**config.mk**
```make
export PLATFORM = ihp-sg13g2
export DESIGN_NAME = game_timer_ctrl
export DESIGN_NICKNAME = d
export VERILOG_FILES = /design/src/rtl/game_timer_pkg.sv /design/src/rtl/game_timer_ctrl_step.sv /design/src/rtl/game_timer_ctrl.sv
export SDC_FILE = /design/constraint.sdc
export NUM_CORES = 1
export LEC_CHECK = 0
export ABC_AREA = 1
export BUFFER_PORTS_ARGS = -buffer_cell sg13g2_buf_1
export CORE_AREA = 18 18 128 131
export DETAILED_ROUTE_END_ITERATION = 6
export DIE_AREA = 0 0 146 149
export GPL_ROUTABILITY_DRIVEN = 1
export PLACE_DENSITY = 0.87
export SLEW_MARGIN = 0
export SYNTH_ARGS = -nofsm -noshare
export SYNTH_HDL_FRONTEND = slang
export SYNTH_SLANG_ARGS = --single-unit
```
**constraint.sdc**
```tcl
create_clock -name clk -period 1.98 [get_ports clk]
set_clock_uncertainty 0.15 [all_clocks]
set_input_delay 0.396 -clock clk [delete_from_list [all_inputs] [get_ports clk]]
set_output_delay 0.396 -clock clk [all_outputs]
set_load 0.01 [all_outputs]
```
**src/rtl/game_timer_pkg.sv**
```systemverilog
// Shared types and BCD helpers for the MM:SS game timer.
package game_timer_pkg;

  typedef enum logic [1:0] {
    IDLE  = 2'd0,
    RUN   = 2'd1,
    PAUSE = 2'd2,
    DONE  = 2'd3
  } state_t;

  localparam logic [3:0]  SEC_TENS_MAX = 4'd5;
  localparam logic [3:0]  DIGIT_MAX    = 4'd9;
  localparam logic [15:0] TIME_MAX     = 16'h9959;

  function automatic logic [3:0] clamp_digit(
    input logic [3:0] d,
    input logic [3:0] lim
  );
    return (d > lim) ? lim : d;
  endfunction

  function automatic logic [15:0] clamp_bcd(
    input logic [15:0] v
  );
    return {clamp_digit(v[15:12], DIGIT_MAX),
            clamp_digit(v[11:8], DIGIT_MAX),
            clamp_digit(v[7:4], SEC_TENS_MAX),
            clamp_digit(v[3:0], DIGIT_MAX)};
  endfunction

endpackage

```
**src/rtl/game_timer_ctrl_step.sv**
```systemverilog
// One-second BCD MM:SS increment/decrement, purely combinational.
import game_timer_pkg::*;

module bcd_mmss_step (
  input  logic [15:0] time_bcd,
  input  logic        dir,
  output logic [15:0] next_bcd,
  output logic        at_max,
  output logic        at_zero
);

  assign at_max  = (time_bcd == TIME_MAX);
  assign at_zero = (time_bcd == 16'h0000);

  always_comb begin
    logic       carry;
    logic [3:0] lim;
    logic [3:0] d;
    logic [3:0] nd;
    carry    = 1'b1;
    lim      = DIGIT_MAX;
    d        = 4'd0;
    nd       = 4'd0;
    next_bcd = time_bcd;
    for (int i = 0; i < 4; i++) begin
      lim = (i == 1) ? SEC_TENS_MAX : DIGIT_MAX;
      d   = time_bcd[4*i +: 4];
      nd  = d;
      if (carry) begin
        if (!dir) begin
          if (d >= lim) begin
            nd = 4'd0;
          end else begin
            nd    = d + 4'd1;
            carry = 1'b0;
          end
        end else begin
          if (d == 4'd0) begin
            nd = lim;
          end else begin
            nd    = d - 4'd1;
            carry = 1'b0;
          end
        end
      end
      next_bcd[4*i +: 4] = nd;
    end
    // 00:00 is the floor when counting down
    if (dir && at_zero) next_bcd = 16'h0000;
  end

endmodule

```
**src/rtl/game_timer_ctrl.sv**
```systemverilog
// Frame-driven MM:SS game timer: up/down count, pause,
// load/clear, saturate or wrap, expiry and best-time tracking.
import game_timer_pkg::*;

module game_timer_ctrl #(
  parameter int unsigned FRAMES_PER_SEC = 60,
  parameter bit          VSYNC_RISE     = 1'b1,
  parameter bit          WRAP_UP        = 1'b0,
  parameter bit          BEST_IS_MAX    = 1'b1
) (
  input  logic        clk,
  input  logic        rst,
  input  logic        vsync,
  input  logic        run,
  input  logic        pause,
  input  logic        mode_down,
  input  logic        clear,
  input  logic        load,
  input  logic [15:0] load_bcd,
  output logic [15:0] time_bcd,
  output logic [15:0] best_bcd,
  output logic        new_best,
  output logic        expired,
  output logic        saturated,
  output logic [1:0]  state_out
);

  localparam logic [7:0] FPS_LAST =
    8'(FRAMES_PER_SEC - 1);

  state_t      state;
  state_t      state_d;
  logic        mode_q;
  logic        prev_vsync;
  logic [7:0]  frame_cnt;
  logic [7:0]  frame_d;
  logic [15:0] time_q;
  logic [15:0] time_d;
  logic [15:0] best_q;
  logic        nb_q;
  logic        sat_q;
  logic        sat_d;

  logic        tick;
  logic        step;
  logic        pinned;
  logic        done_hit;
  logic        session_end;
  logic        better;
  logic        best_upd;
  logic [15:0] next_bcd;
  logic        at_max;
  logic        at_zero;

  assign tick = VSYNC_RISE ? (vsync & ~prev_vsync)
                           : (~vsync & prev_vsync);

  // a tick coincident with clear is dropped
  assign step = (state == RUN) && tick && !clear
              && (frame_cnt == FPS_LAST);

  bcd_mmss_step u_step (
    .time_bcd (time_q),
    .dir      (mode_q),
    .next_bcd (next_bcd),
    .at_max   (at_max),
    .at_zero  (at_zero)
  );

  assign pinned   = !mode_q && at_max && !WRAP_UP;
  assign done_hit = mode_q
                  && (at_zero || (step && next_bcd == 16'h0000));

  assign session_end = ((state == RUN) || (state == PAUSE))
                     && !run;

  always_comb begin
    better = 1'b0;
    if (BEST_IS_MAX) begin
      better = (time_q > best_q);
    end else begin
      better = (time_q != 16'h0000)
             && ((best_q == 16'h0000) || (time_q < best_q));
    end
  end

  assign best_upd = session_end && !mode_q && better;

  always_ff @(posedge clk or negedge rst) begin
    if (!rst) state <= IDLE;
    else      state <= state_d;
  end

  always_comb begin
    state_d = state;
    unique case (state)
      IDLE: begin
        if (run) state_d = (mode_q && at_zero) ? DONE : RUN;
      end
      RUN: begin
        if (!run)          state_d = IDLE;
        else if (pause)    state_d = PAUSE;
        else if (done_hit) state_d = DONE;
      end
      PAUSE: begin
        if (!run)        state_d = IDLE;
        else if (!pause) state_d = RUN;
      end
      DONE: begin
        if (clear || !run) state_d = IDLE;
      end
      default: state_d = IDLE;
    endcase
  end

  always_comb begin
    time_d  = time_q;
    frame_d = frame_cnt;
    sat_d   = sat_q;
    if ((state == RUN) && tick) begin
      frame_d = (frame_cnt == FPS_LAST) ? 8'd0
                                        : frame_cnt + 8'd1;
    end
    if ((state == IDLE) && (state_d == RUN)) frame_d = 8'd0;
    if (step) begin
      time_d = pinned ? time_q : next_bcd;
      sat_d  = pinned;
    end
    if (clear) begin
      time_d  = 16'h0000;
      frame_d = 8'd0;
      sat_d   = 1'b0;
    end else if ((state == IDLE) && load) begin
      time_d = clamp_bcd(load_bcd);
      sat_d  = 1'b0;
    end
    if (state_d == DONE) time_d = 16'h0000;
  end

  always_ff @(posedge clk or negedge rst) begin
    if (!rst) begin
      prev_vsync <= 1'b0;
      mode_q     <= 1'b0;
      frame_cnt  <= 8'd0;
      time_q     <= 16'h0000;
      best_q     <= 16'h0000;
      nb_q       <= 1'b0;
      sat_q      <= 1'b0;
    end else begin
      prev_vsync <= vsync;
      if (state == IDLE) mode_q <= mode_down;
      frame_cnt  <= frame_d;
      time_q     <= time_d;
      sat_q      <= sat_d;
      nb_q       <= best_upd;
      if (best_upd) best_q <= time_q;
    end
  end

  assign time_bcd  = time_q;
  assign best_bcd  = best_q;
  assign new_best  = nb_q;
  assign expired   = (state == DONE);
  assign saturated = sat_q;
  assign state_out = state;

endmodule

```
# ---- Word-level counts from Yosys, hierarchy flattened
# Cells that the tools add are included.
dict set report word_totals {
  regBits 46
  output_inout_bits 37
  elab_cells 117
}
dict set report op_classes {
  n_lt_le_gt_ge 9
  bitwise 2
  add_sub_neg 9
  n_eq_ne 8
  reduce_logical 29
  n_mux 52
}
# operator count
set ops {}
lappend ops {{two-way mux 16 bit} 6}
lappend ops {{two-way mux 4 bit} 19}
lappend ops {{logical NOT 16 bit} 2}
lappend ops {{two-way mux 8 bit} 4}
lappend ops {{adder 4 x 1 -> 4 bit (second input constant)} 4}
lappend ops {{equality test 16 bit (second input constant)} 1}
lappend ops {{greater-than comparator 16 bit} 1}
lappend ops {{logical NOT 4 bit} 4}
lappend ops {{two-way mux 2 bit} 8}
lappend ops {{subtractor 4 x 1 -> 4 bit (second input constant)} 4}
lappend ops {{two-way mux 1 bit} 14}
lappend ops {{>= comparator 4 bit (second input constant)} 3}
lappend ops {{greater-than comparator 4 bit (second input constant)} 3}
lappend ops {{logical AND 1 bit} 12}
lappend ops {{adder 8 x 1 -> 8 bit (second input constant)} 1}
lappend ops {{equality test 8 x 6 -> 1 bit (second input constant)} 1}
lappend ops {{one-hot mux 2 bit (4 select lines)} 1}
lappend ops {{equality test 2 bit (second input constant)} 3}
lappend ops {{nonzero test 3 bit} 2}
lappend ops {{equality test 2 x 1 -> 1 bit (second input constant)} 2}
lappend ops {{>= comparator 4 x 3 -> 1 bit (second input constant)} 1}
lappend ops {{greater-than comparator 4 x 3 -> 1 bit (second input constant)} 1}
lappend ops {{!= test 4 x 2 -> 1 bit (second input constant)} 1}
lappend ops {{nonzero test 4 bit} 1}
lappend ops {{other kinds (6)} 10}

# ---- Logic depth before layout (Yosys ltp)
# Gate-level depths: netlist of the first run.
dict set report depth {
  ltp_word 19
  depth_mapped 22
  ltp_nobuf 20
}

# ---- Hierarchy
# Synthesis of the first run repeated with hierarchy kept, for this count alone.
dict set report hier_totals {
  hier_cells 529
  area_unflattened_um2 6284.9
}
# module instances area_per_inst_um2 cells_per_inst seq_area_each_um2
set by_module_without_submodules {}
lappend by_module_without_submodules {game_timer_ctrl 1 5149.1 394 2253.5}
lappend by_module_without_submodules {bcd_mmss_step 1 1135.8 135 0.0}

# ---- Worst setup path after synthesis of the first run
# Ideal clock, no wire load.
dict set report synth_path {
  path_kind {reg2reg}
  start {register time_q[1] (netlist: time_bcd[1])}
  end {register time_q[14] (netlist: time_bcd[14])}
  path_slack_ps 77
  required_time_ps 1704
  setup_time_ps 126
  t_arrival_ps 1627
  stages_incl_launch_ff 20
  period_less_slack_ps 1903
  n_path_buf 3
  cell_sequence {dfrbpq_1 -> buf_8 -> nor2_2 -> nand3_1 -> nand2_2 -> nand2_2 -> nor2_2 -> nand3_1 -> nand2_2 -> nand2_1 -> nor2_1 -> nand3_1 -> nand2_2 -> nand2_2 -> nand2_2 -> nand2_2 -> buf_8 -> nand2_2 -> buf_8 -> o21ai_1}
}
dict set report synth_via {
  elab_chain_len 18
}
# item line_no
set synth_rtl {}
lappend synth_rtl {{start, declared} game_timer_ctrl.sv:37} ;# logic [15:0] time_q;
lappend synth_rtl {{start signal, assigned} game_timer_ctrl.sv:153} ;# time_q <= time_d;
lappend synth_rtl {{>= comparator 4 bit / logical NOT 4 bit (equally long branches)} {game_timer_ctrl_step.sv:31, game_timer_ctrl_step.sv:38}}
lappend synth_rtl {{two-way mux 1 bit, on equally long branches} {game_timer_ctrl_step.sv:31, game_timer_ctrl_step.sv:38}}
lappend synth_rtl {{two-way mux 1 bit} game_timer_ctrl_step.sv:30} ;# if (!dir) begin
lappend synth_rtl {{two-way mux 1 bit (2 in a row)} game_timer_ctrl_step.sv:29} ;# if (carry) begin
lappend synth_rtl {{two-way mux 4 bit} game_timer_ctrl_step.sv:29}
lappend synth_rtl {{two-way mux 16 bit} game_timer_ctrl_step.sv:49} ;# if (dir && at_zero) next_bcd = 16'h0000;
lappend synth_rtl {{logical NOT 16 bit} game_timer_ctrl.sv:72} ;# && (at_zero || (step && next_bcd == 16'h0000));
lappend synth_rtl {{logical AND 1 bit} game_timer_ctrl.sv:72}
lappend synth_rtl {{[... 2 more ...]} --}
lappend synth_rtl {{two-way mux 2 bit} game_timer_ctrl.sv:103} ;# else if (done_hit) state_d = DONE;
lappend synth_rtl {{two-way mux 2 bit} game_timer_ctrl.sv:102} ;# else if (pause) state_d = PAUSE;
lappend synth_rtl {{two-way mux 2 bit} game_timer_ctrl.sv:101} ;# if (!run) state_d = IDLE;
lappend synth_rtl {{one-hot mux 2 bit (4 select lines) (*)} game_timer_ctrl.sv:96} ;# unique case (state)
lappend synth_rtl {{net state_d[1]} game_timer_ctrl.sv:32} ;# state_t state_d;
lappend synth_rtl {{equality test 2 bit (*)} game_timer_ctrl.sv:137} ;# if (state_d == DONE) time_d = 16'h0000;
lappend synth_rtl {{!= test 4 x 2 -> 1 bit (no line) / nonzero test 4 bit (equally long branches)} --}
lappend synth_rtl {{AND reduction 2 bit (no line)} --}
# The timed path passes the listed nets; every way through them passes the cells marked *. The select of a mux whose other input is x is not followed.
# A chain may end at the register's enable or synchronous reset.

# ---- Worst setup path after layout of the first run
dict set report layout_path {
  start {register time_q[1] (netlist: time_bcd[1])}
  end {register time_q[11] (netlist: time_bcd[11])}
}
# Same word-level chain as after synthesis.

==> results of run 1 <==
-- cells by family after synthesis --
logic type      Yosys count  share of synthesized area
xor+xnor                  9                     0.0211
flops                    46                      0.364
compound gates           73                      0.110
simple gates            317                      0.423
buf+inv                  74                     0.0818
-- synth_stat cells (7+ instances only) --
master / n / area [µm²]
nor2_1: 76 / 552
xnor2_1: 7 / 102
nand2_2: 11 / 120
inv_1: 53 / 288
o21ai_1: 39 / 354
a22oi_1: 10 / 108
a21oi_1: 23 / 209
nand3_1: 45 / 408
dfrbpq_1: 46 / 2250
nand4_1: 12 / 131
nor3_1: 12 / 109
buf_1: 11 / 79.8
nand2_1: 120 / 871
nor2b_1: 17 / 154
-- worst max path at each step --
stage,cells past startpoint,start,slack [ps],end
2_1_floorplan,19,time_bcd[1]$_DFFE_PN0P_,80,time_bcd[14]$_DFFE_PN0P_
3_3_place_gp,18,vsync,-70,time_bcd[2]$_DFFE_PN0P_
3_5_place_dp,18,time_bcd[1]$_DFFE_PN0P_,-80,time_bcd[2]$_DFFE_PN0P_
4_1_cts,22,time_bcd[0]$_DFFE_PN0P_,6,time_bcd[0]$_DFFE_PN0P_
5_1_grt,20,time_bcd[13]$_DFFE_PN0P_,-270,time_bcd[1]$_DFFE_PN0P_
6_report,20,time_bcd[1]$_DFFE_PN0P_,-90,time_bcd[11]$_DFFE_PN0P_
-- per-layer routing --
layer   up-vias  global-route usage  routed length (µm)
Metal5        -            0.000814                  31
Metal4       12             0.00547                1770
Metal3      319               0.136                6420
Metal2     1943               0.265                7810
Metal1     2058                   -                   -
-- state kept, by name, indices dropped and copies added, names as in the netlist --
name / cells
best_bcd: 16
frame_cnt: 8
mode_q: 1
new_best: 1
prev_vsync: 1
saturated: 1
state_out: 2
time_bcd: 16
-- repair_timing --
item,4_1_cts,5_1_grt
hold buffers,0,0
pin swaps,9,27
resized for setup,14,50
setup buffers,18,21
endpoints found under the setup margin,20,41
-- layout make-up --
cell class                      count  share of cell area
Clock buffer                        9              0.0169
Clock inverter                      2             0.00141
Inverter                           54              0.0406
Multi-Input combinational cell    399               0.461
Sequential cell                    46               0.294
Timing Repair Buffer              175               0.186
-- report_power, final --
part | internal, mW | switching, mW | total [mW]
Clock | 0.170 | 0.210 | 0.380
Sequential | 1.61 | 0.145 | 1.76
Combinational | 1.12 | 1.68 | 2.81
-- stage by stage --
| stage | utilization | setup WS (ps) | cells |
|---|---|---|---|
| final | 0.644 | -85.8 | 685 |
| after global routing | 0.644 | -273 | 685 |
| after CTS | 0.618 | 5.59 | 669 |
| after detailed placement | 0.590 | -76.5 | 640 |
| after global placement | 0.590 | -67.7 | 640 |
| after floorplan | - | 76.9 | 519 |
==> impl_metrics.csv, run 1 <==
group,metric,value,unit
timing,fin_crit,2070,ps
global_routing,track_usage,0.0972,
floorplanning,die_y,149,µm
finish,drive_above_1_share,0.152,
finish,n_antenna_cell,0,
min_path,min_to,"prev_vsync$_DFF_PN0_",
timing,setup_viol,20,
critical_path,r2r_slack,-90,ps
drt,drc,0,
synth,ys_ff_latch,46,
critical_path,endpoint_kind,"flop",
finish,multi_input_area,0.00357,mm²
timing,setup_slack,-85.8,ps
critical_path,cp_slowest_cell,"dfrbpq_2",
min_path,hold_path_class,"in2reg",
clock_network,clockRootBuffer,"buf_4",
synth,syn_nets,543,
critical_path,cp-start-kind,"flop",
global_routing,grt_pass1_vias,3917,
global_routing,overflow,0,
outcome,violations,"negative setup slack",
synth,synthCells,519,
global_routing,grt_pass1_wl,24.2,mm
synth,postSynthAreaPerCell,11.9,µm²
synth,synth_area,0.00619,mm²
critical_path,arrival,2030,ps
clock_network,cts_tree,"built",
timing,hold_ws,105,ps
timing,grt_setup_unrepaired,"yes",
critical_path,crit_fanout,8,
critical_path,reg2reg_from,"time_bcd[1]$_DFFE_PN0P_",
floorplanning,die_area,0.0218,mm²
finish,layout_commonest_cell,"buf_1",
critical_path,crit_family,"simple AND/OR/NAND/NOR gates",
drt,drt-total-wl,16.0,mm
drt,ant_nets,0,
clock_network,clock_path_buffers,2,
timing,tns,-1250,ps
finish,nets,709,
floorplanning,die_x,146,µm
power_and_ir_drop,power,4.95,mW
timing,post-route-period-util,1.04,
timing,fmax,0.484,GHz
critical_path,crit_top_cell,"nand2_2",
timing,timing.slew.headroom,0.874,
power_and_ir_drop,leakage,311,nW
finish,num-fill-cells,622,
critical_path,crit_required,1950,ps
finish,syn_to_final_growth,24.8,%
drt,viasPerCell,6.32,
placement,place_area,0.00708,mm²
finish,final_cell_area,0.00773,mm²
global_routing,grt_start_max_net_pins,9,
clock_network,cts.sinks,46,
critical_path,cp_slowest_stage_delay,200,ps
timing,worstMarginPinSlew,317,ps
min_path,whs_path_depth,1,
power_and_ir_drop,power.density,640,mW/mm²
critical_path,worstRegToRegCells,20,
drt,drtPass1Iterations,5,
synth,synth_flop_cell,"dfrbpq_1",
flow_run,drv_cap,0,
synth,synth_warnings,1,
floorplanning,start_util,0.516,
floorplanning,core_area,0.0120,mm²
placement,io_buffers,60,
timing,drv_fanout,0,
critical_path,crit_buf_inv,4,
min_path,hp-start,"vsync",
finish,seq_area,0.00227,mm²
floorplanning,io_pins,61,
critical_path,path_class,"reg2reg",
placement,dp.final_hpwl,12.1,mm
clock_network,htree_levels,3,
timing,slew_viol_final,0,
global_routing,antenna_found_initial,0,
critical_path,r2r_end,"time_bcd[11]$_DFFE_PN0P_",
timing,finalHoldViolations,0,
placement,gp_congestion,0.538,
power_and_ir_drop,vdd.ir_drop.worst,0.0155,V
floorplanning,n_tap_cell,0,
drt,avgRoutedWirePerCell,23.4,µm
clock_network,clk_latency,240,ps
floorplanning,num_rows,29,
synth,ys_seq_area_frac,0.364,
synth,ys_types,27,
critical_path,crit_chain,"nor2_2 -> nand3_1 -> buf_4 -> nor2_2 -> nand3_1 -> buf_4 -> buf_1 -> nand2_2 -> nand2_2 -> nor2_1 -> nand2_1 -> nor2_2 -> nand3_1 -> nand2_2 -> nand2_2 -> nand2_2 -> nand2_2 -> nand2_2 -> buf_8 -> o21ai_1",
clock_network,numCtsBuffers,9,
drt,vias,4332,
outcome,status,"complete, but fails checks",
clock_network,path_clk_slew,50,ps
finish,final_cell_mix,"buf_1, nand2_1, nor2_1, inv_1, nand3_1",
drt,first_iter_violations,383,
Note: power is estimated with default switching activity, not from simulation.
==> run 2: changes to the inputs <==
- CTS_CLUSTER_DIAMETER: default -> 120
- REMOVE_ABC_BUFFERS: default -> 1
==> run 2 against run 1 <==
Against the previous run: the flow still finishes with violations (negative setup slack); first-iteration DRC count increased by 23%; sequential power about the same; critical path depth unchanged; critical path type unchanged; largest cell class unchanged; highest routed layer is now Metal4.
==> impl_metrics.csv, run 2 (synthesis results as in run 1) <==
group,metric,value,unit
outcome,status,"complete, but fails checks",
outcome,violations,"negative setup slack",
critical_path,cp-start-kind,"flop",
power_and_ir_drop,leakage,298,nW
critical_path,crit_chain,"nor2_2 -> nand3_1 -> buf_4 -> buf_8 -> nand2_2 -> nor2b_2 -> nand2_2 -> nand2_2 -> nor2b_2 -> nor2_2 -> nand3_1 -> nand2_2 -> nand2_2 -> nand2_2 -> nand2_2 -> buf_1 -> nand2_2 -> nor2_1 -> nor2_2 -> nand2_1",
power_and_ir_drop,cell_internal_pwr,3.09,mW
floorplanning,core_area,0.0120,mm²
clock_network,htree_levels,3,
drt,wl_metal4,1.82,mm
global_routing,grt_start_max_net_pins,9,
finish,nets,729,
critical_path,path_class,"reg2reg",
floorplanning,n_tap_cell,0,
clock_network,numCtsBuffers,9,
critical_path,crit_required,1950,ps
placement,io_buffers,60,
timing,timing.slew.headroom,0.914,
clock_network,clock_path_buffers,2,
power_and_ir_drop,p_seq_frac,0.335,
finish,final_cell_mix,"buf_1, nand2_1, nor2_1, inv_1, nand3_1",
global_routing,grt_pass1_vias,3856,
floorplanning,io_pins,61,
power_and_ir_drop,clockPowerShare,0.072,
timing,fmax,0.473,GHz
power_and_ir_drop,switching_share,0.412,
global_routing,overflow,0,
timing,grt_setup_unrepaired,"yes",
critical_path,crit_top_cell,"nand2_2",
timing,finalHoldViolations,0,
placement,pre_cts_ws,-107,ps
drt,wirelength_metal2,8.43,mm
timing,drv_fanout,0,
finish,n_antenna_cell,0,
floorplanning,die_y,149,µm
flow_run,drv_cap,0,
finish,drive_above_1_share,0.201,
finish,multi_input_area,0.00369,mm²
power_and_ir_drop,switchingPower,2.17,mW
power_and_ir_drop,power.density,650,mW/mm²
global_routing,grt_pass1_wl,24.3,mm
placement,gp_congestion,0.515,
drt,wl_metal3,6.57,mm
drt,first_iter_violations,472,
clock_network,cts_tree,"built",
drt,viasPerCell,6.09,
timing,fin_crit,2110,ps
clock_network,clk_latency,230,ps
timing,post-route-period-util,1.07,
timing,setup_slack,-134,ps
timing,setup_viol,24,
critical_path,cp_slowest_stage_delay,190,ps
finish,syn_to_final_growth,30.6,%
drt,ant_nets,0,
drt,drc,0,
drt,vias,4294,
critical_path,cp_slowest_cell,"dfrbpq_1",
floorplanning,die_area,0.0218,mm²
clock_network,path_clk_slew,50,ps
floorplanning,die_x,146,µm
finish,layout_commonest_cell,"buf_1",
critical_path,crit_fanout,5,
min_path,hold_path_class,"in2reg",
clock_network,cts.sinks,46,
clock_network,clockRootBuffer,"buf_4",
timing,worstMarginPinSlew,217,ps
placement,dp.final_hpwl,12.2,mm
finish,num-fill-cells,591,
power_and_ir_drop,vdd.ir_drop.worst,0.0139,V
power_and_ir_drop,power,5.25,mW
timing,slew_viol_final,0,
drt,drt-total-wl,16.8,mm
critical_path,endpoint_kind,"flop",
floorplanning,start_util,0.516,
drt,drtPass1Iterations,5,
critical_path,arrival,2080,ps
global_routing,track_usage,0.0975,
global_routing,antenna_found_initial,0,
finish,seq_area,0.00227,mm²
power_and_ir_drop,power_frac_comb,0.593,
floorplanning,num_rows,29,
drt,avgRoutedWirePerCell,23.9,µm
## run 2: power groups by stage
stage | clock network, mW | registers (mW) | logic, mW
2_1_floorplan | 0 | 1.84 | 1.37
3_3_place_gp | 0 | 1.73 | 2.32
3_5_place_dp | 0 | 1.75 | 2.41
4_1_cts | 0.388 | 1.74 | 2.58
5_1_grt | 0.425 | 1.78 | 3.37
6_report | 0.379 | 1.76 | 3.12
## run 2: final cells by class
type | count | area share
Timing Repair Buffer | 195 | 0.207
Sequential cell | 46 | 0.281
Clock inverter | 2 | 0.00135
Clock buffer | 9 | 0.0162
Inverter | 54 | 0.0384
Multi-Input combinational cell | 399 | 0.456
## run 2: path summary, 6_finish.rpt
path / start / slack [ps] / depth (start not counted) / end
worst max-delay path: time_bcd[8]$_DFFE_PN0P_ / -130 / 20 / time_bcd[5]$_DFFE_PN0P_
worst min-delay path: vsync / 120 / 1 / prev_vsync$_DFF_PN0_
worst max register to register: time_bcd[8]$_DFFE_PN0P_ / -130 / 20 / time_bcd[5]$_DFFE_PN0P_
worst min register to register: best_bcd[7]$_DFFE_PN0P_ / 160 / 2 / best_bcd[7]$_DFFE_PN0P_
max in group asynchronous: rst / 910 / 3 / time_bcd[3]$_DFFE_PN0P_
min in group asynchronous: rst / 350 / 1 / best_bcd[11]$_DFFE_PN0P_
## run 2: critical path, delay by kind of cell, from the launching register on
kind / cells / cell delay, ps
and+or+nand+nor: 17 / 1360
buffers and inverters: 3 / 290
DFF: 1 / 190
## run 2: timing repair
action                                  in CTS  in global routing
pin swaps                                   13                 32
hold buffers                                 0                  0
setup buffers                               30                 28
gates resized for setup                     28                 74
endpoints found under the setup margin      18                 40
## run 2: layer usage
metal   vias up  share of wire  track usage
Metal2     1898           0.50        0.263
Metal5        -              0            0
Metal3      302           0.39        0.136
Metal1     2094              -            -
Metal4        0           0.11       0.0103
## run 2: stage by stage
stage          hold slack, ps  instances  cell area [µm²]  setup TNS [ps]   util
2_1_floorplan             131        499             5980           -1430      -
3_3_place_gp              137        640             7110           -3.61  0.593
3_5_place_dp              144        640             7110            -842  0.593
4_1_cts                   108        681             7560               0  0.631
5_1_grt                  93.0        705             8090           -5050  0.674
6_report                  117        705             8090           -1930  0.674
==> run 3: changes to the inputs <==
- CORE_AREA: 18 18 128 131 -> 22 22 141 144
- DIE_AREA: 0 0 146 149 -> 0 0 163 166
- PLACE_DENSITY: 0.87 -> 0.77
- clock period: 1.98 -> 1.75 ns (I/O delays scaled with it)
==> run 3 against run 2 <==
Against the previous run: the run still ends with negative setup slack unresolved; register-to-register slack got worse by 140 ps; global-route usage fell by 1.3 points; critical path depth fell by 1; cell area rose by 7.2%; sequential cell count did not move; clock-buffer cell count did not move; combinational power rose by 24%; cell count rose by 11%; worst setup slack got worse by 140 ps; die area rose by 24%.
==> impl_metrics.csv, run 3 (synthesis results as in run 1) <==
group,metric,value,unit
critical_path,worstRegToRegCells,19,
clock_network,clock_path_buffers,2,
finish,final_cell_area,0.00867,mm²
placement,place_area,0.00780,mm²
critical_path,path_class,"reg2reg",
global_routing,antenna_found_initial,0,
clock_network,clockRootBuffer,"buf_4",
floorplanning,n_tap_cell,0,
timing,post-route-period-util,1.16,
min_path,hp-start,"vsync",
critical_path,r2r_end,"time_bcd[6]$_DFFE_PN0P_",
floorplanning,die_y,166,µm
clock_network,numCtsBuffers,9,
critical_path,crit_chain,"buf_2 -> nor2b_2 -> nor3_1 -> buf_1 -> nand2_1 -> nand3_1 -> nand2_2 -> buf_1 -> buf_1 -> buf_1 -> buf_1 -> buf_1 -> buf_1 -> buf_1 -> buf_1 -> buf_1 -> a22oi_1 -> nand3_1 -> o21ai_1",
clock_network,path_clk_slew,50,ps
drt,drc,0,
critical_path,endpoint_kind,"flop",
drt,ant_nets,0,
critical_path,cp_slowest_stage_delay,200,ps
critical_path,critical_path.startpoint,"time_bcd[6]$_DFFE_PN0P_",
critical_path,r2r_slack,-280,ps
drt,first_iter_violations,287,
power_and_ir_drop,leakage,405,nW
timing,grt_setup_unrepaired,"yes",
timing,finalHoldViolations,0,
placement,dp_cells,728,
placement,dp.final_hpwl,13.3,mm
timing,worstMarginPinSlew,285,ps
flow_run,drv_cap,0,
timing,setup_slack,-277,ps
floorplanning,core_area,0.0143,mm²
drt,drt-total-wl,17.0,mm
floorplanning,num_rows,32,
timing,fin_crit,2030,ps
drt,avgRoutedWirePerCell,21.8,µm
clock_network,cts_tree,"built",
critical_path,crit_top_cell,"buf_1",
floorplanning,start_util,0.432,
outcome,violations,"negative setup slack",
floorplanning,die_x,163,µm
finish,utilization,0.604,
placement,gp_congestion,0.533,
global_routing,track_usage,0.0844,
placement,io_buffers,60,
timing,slew_viol_final,0,
finish,final_cell_mix,"buf_1, nand2_1, nor2_1, inv_1, nand3_1",
timing,fmax,0.493,GHz
floorplanning,io_pins,61,
power_and_ir_drop,power_frac_comb,0.618,
clock_network,cts_hold_buf,0,
finish,nets,804,
timing,hold_ws,69.1,ps
finish,num-fill-cells,787,
critical_path,crit_fanout,5,
min_path,min_to,"prev_vsync$_DFF_PN0_",
finish,n_antenna_cell,0,
finish,layout_commonest_cell,"buf_1",
timing,setup_viol,40,
timing,timing.slew.headroom,0.886,
critical_path,cp_slowest_cell,"dfrbpq_2",
finish,syn_to_final_growth,40.0,%
min_path,hold_path_class,"in2reg",
global_routing,overflow,0,
finish,multi_input_area,0.00359,mm²
finish,drive_above_1_share,0.150,
critical_path,arrival,1990,ps
power_and_ir_drop,power.density,724,mW/mm²
power_and_ir_drop,cell_internal_pwr,3.80,mW
finish,fin_cells,780,
finish,seq_area,0.00227,mm²
clock_network,htree_levels,3,
critical_path,crit_required,1720,ps
drt,viasPerCell,5.75,
timing,drv_fanout,0,
drt,vias,4487,
drt,drtPass1Iterations,4,
critical_path,cp-start-kind,"flop",
min_path,whs_path_depth,1,
critical_path,reg2reg_from,"time_bcd[6]$_DFFE_PN0P_",
power_and_ir_drop,vdd.ir_drop.worst,0.0166,V
power_and_ir_drop,power,6.28,mW
clock_network,cts.sinks,46,
outcome,status,"complete, but fails checks",
global_routing,grt_start_max_net_pins,9,
power_and_ir_drop,p_seq_frac,0.312,
global_routing,grt_pass1_vias,4245,
global_routing,grt_pass1_wl,26.8,mm
floorplanning,die_area,0.0271,mm²
power_and_ir_drop,clockPowerShare,0.070,
clock_network,clk_latency,240,ps
power_and_ir_drop,switchingPower,2.48,mW
power_and_ir_drop,switching_share,0.395,
-- run 3: routing by layer --
| metal | track usage | routed length [µm] | up-vias |
|---|---|---|---|
| Metal4 | 0.00314 | 1490 | 4 |
| Metal3 | 0.126 | 6990 | 255 |
| Metal1 | - | - | 2258 |
| Metal2 | 0.219 | 8510 | 1970 |
| Metal5 | 0 | 33 | - |
-- run 3: power by group through the flow --
stage | logic, mW | registers (mW) | clock network, mW
after floorplan | 1.55 | 2.08 | 0
after global placement | 3.04 | 1.94 | 0
after detailed placement | 3.14 | 1.95 | 0
after CTS | 3.54 | 1.95 | 0.451
after global routing | 4.25 | 1.98 | 0.493
final | 3.88 | 1.96 | 0.437
-- run 3: final cells by class --
cell class	instances	area share
repair buffers	270	0.271
multi-input cells	399	0.415
flip-flops and latches	46	0.262
clock buffers	9	0.0151
inverters	54	0.0362
clock inverters	2	0.00126
-- run 3: worst max path at each step --
| stage | end | slack [ps] |
|---|---|---|
| 3_3_place_gp | time_bcd[2]$_DFFE_PN0P_ | -190 |
| 5_1_grt | time_bcd[6]$_DFFE_PN0P_ | -440 |
| 6_report | time_bcd[6]$_DFFE_PN0P_ | -280 |
| 4_1_cts | time_bcd[2]$_DFFE_PN0P_ | -210 |
| 3_5_place_dp | time_bcd[2]$_DFFE_PN0P_ | -250 |
| 2_1_floorplan | time_bcd[1]$_DFFE_PN0P_ | -370 |
-- run 3: critical path: cells and delay by family (launching register included) --
family,cells,cell delay [ps]
buf+inv,11,860
compound gates,2,160
simple gates,6,530
flops,1,200
-- run 3: per-stage QoR --
step                TNS (ps)  setup WS (ps)
global placement       -3800           -189
CTS                    -3600           -212
finish                 -5690           -277
global route          -11220           -435
detailed placement     -5890           -250
floorplan              -7310           -371
-- run 3: repair_timing --
| item | 4_1_cts | 5_1_grt |
|---|---|---|
| pin swaps | 27 | 17 |
| setup buffers | 33 | 11 |
| endpoints found under the setup margin | 41 | 43 |
| gates resized for setup | 45 | 35 |
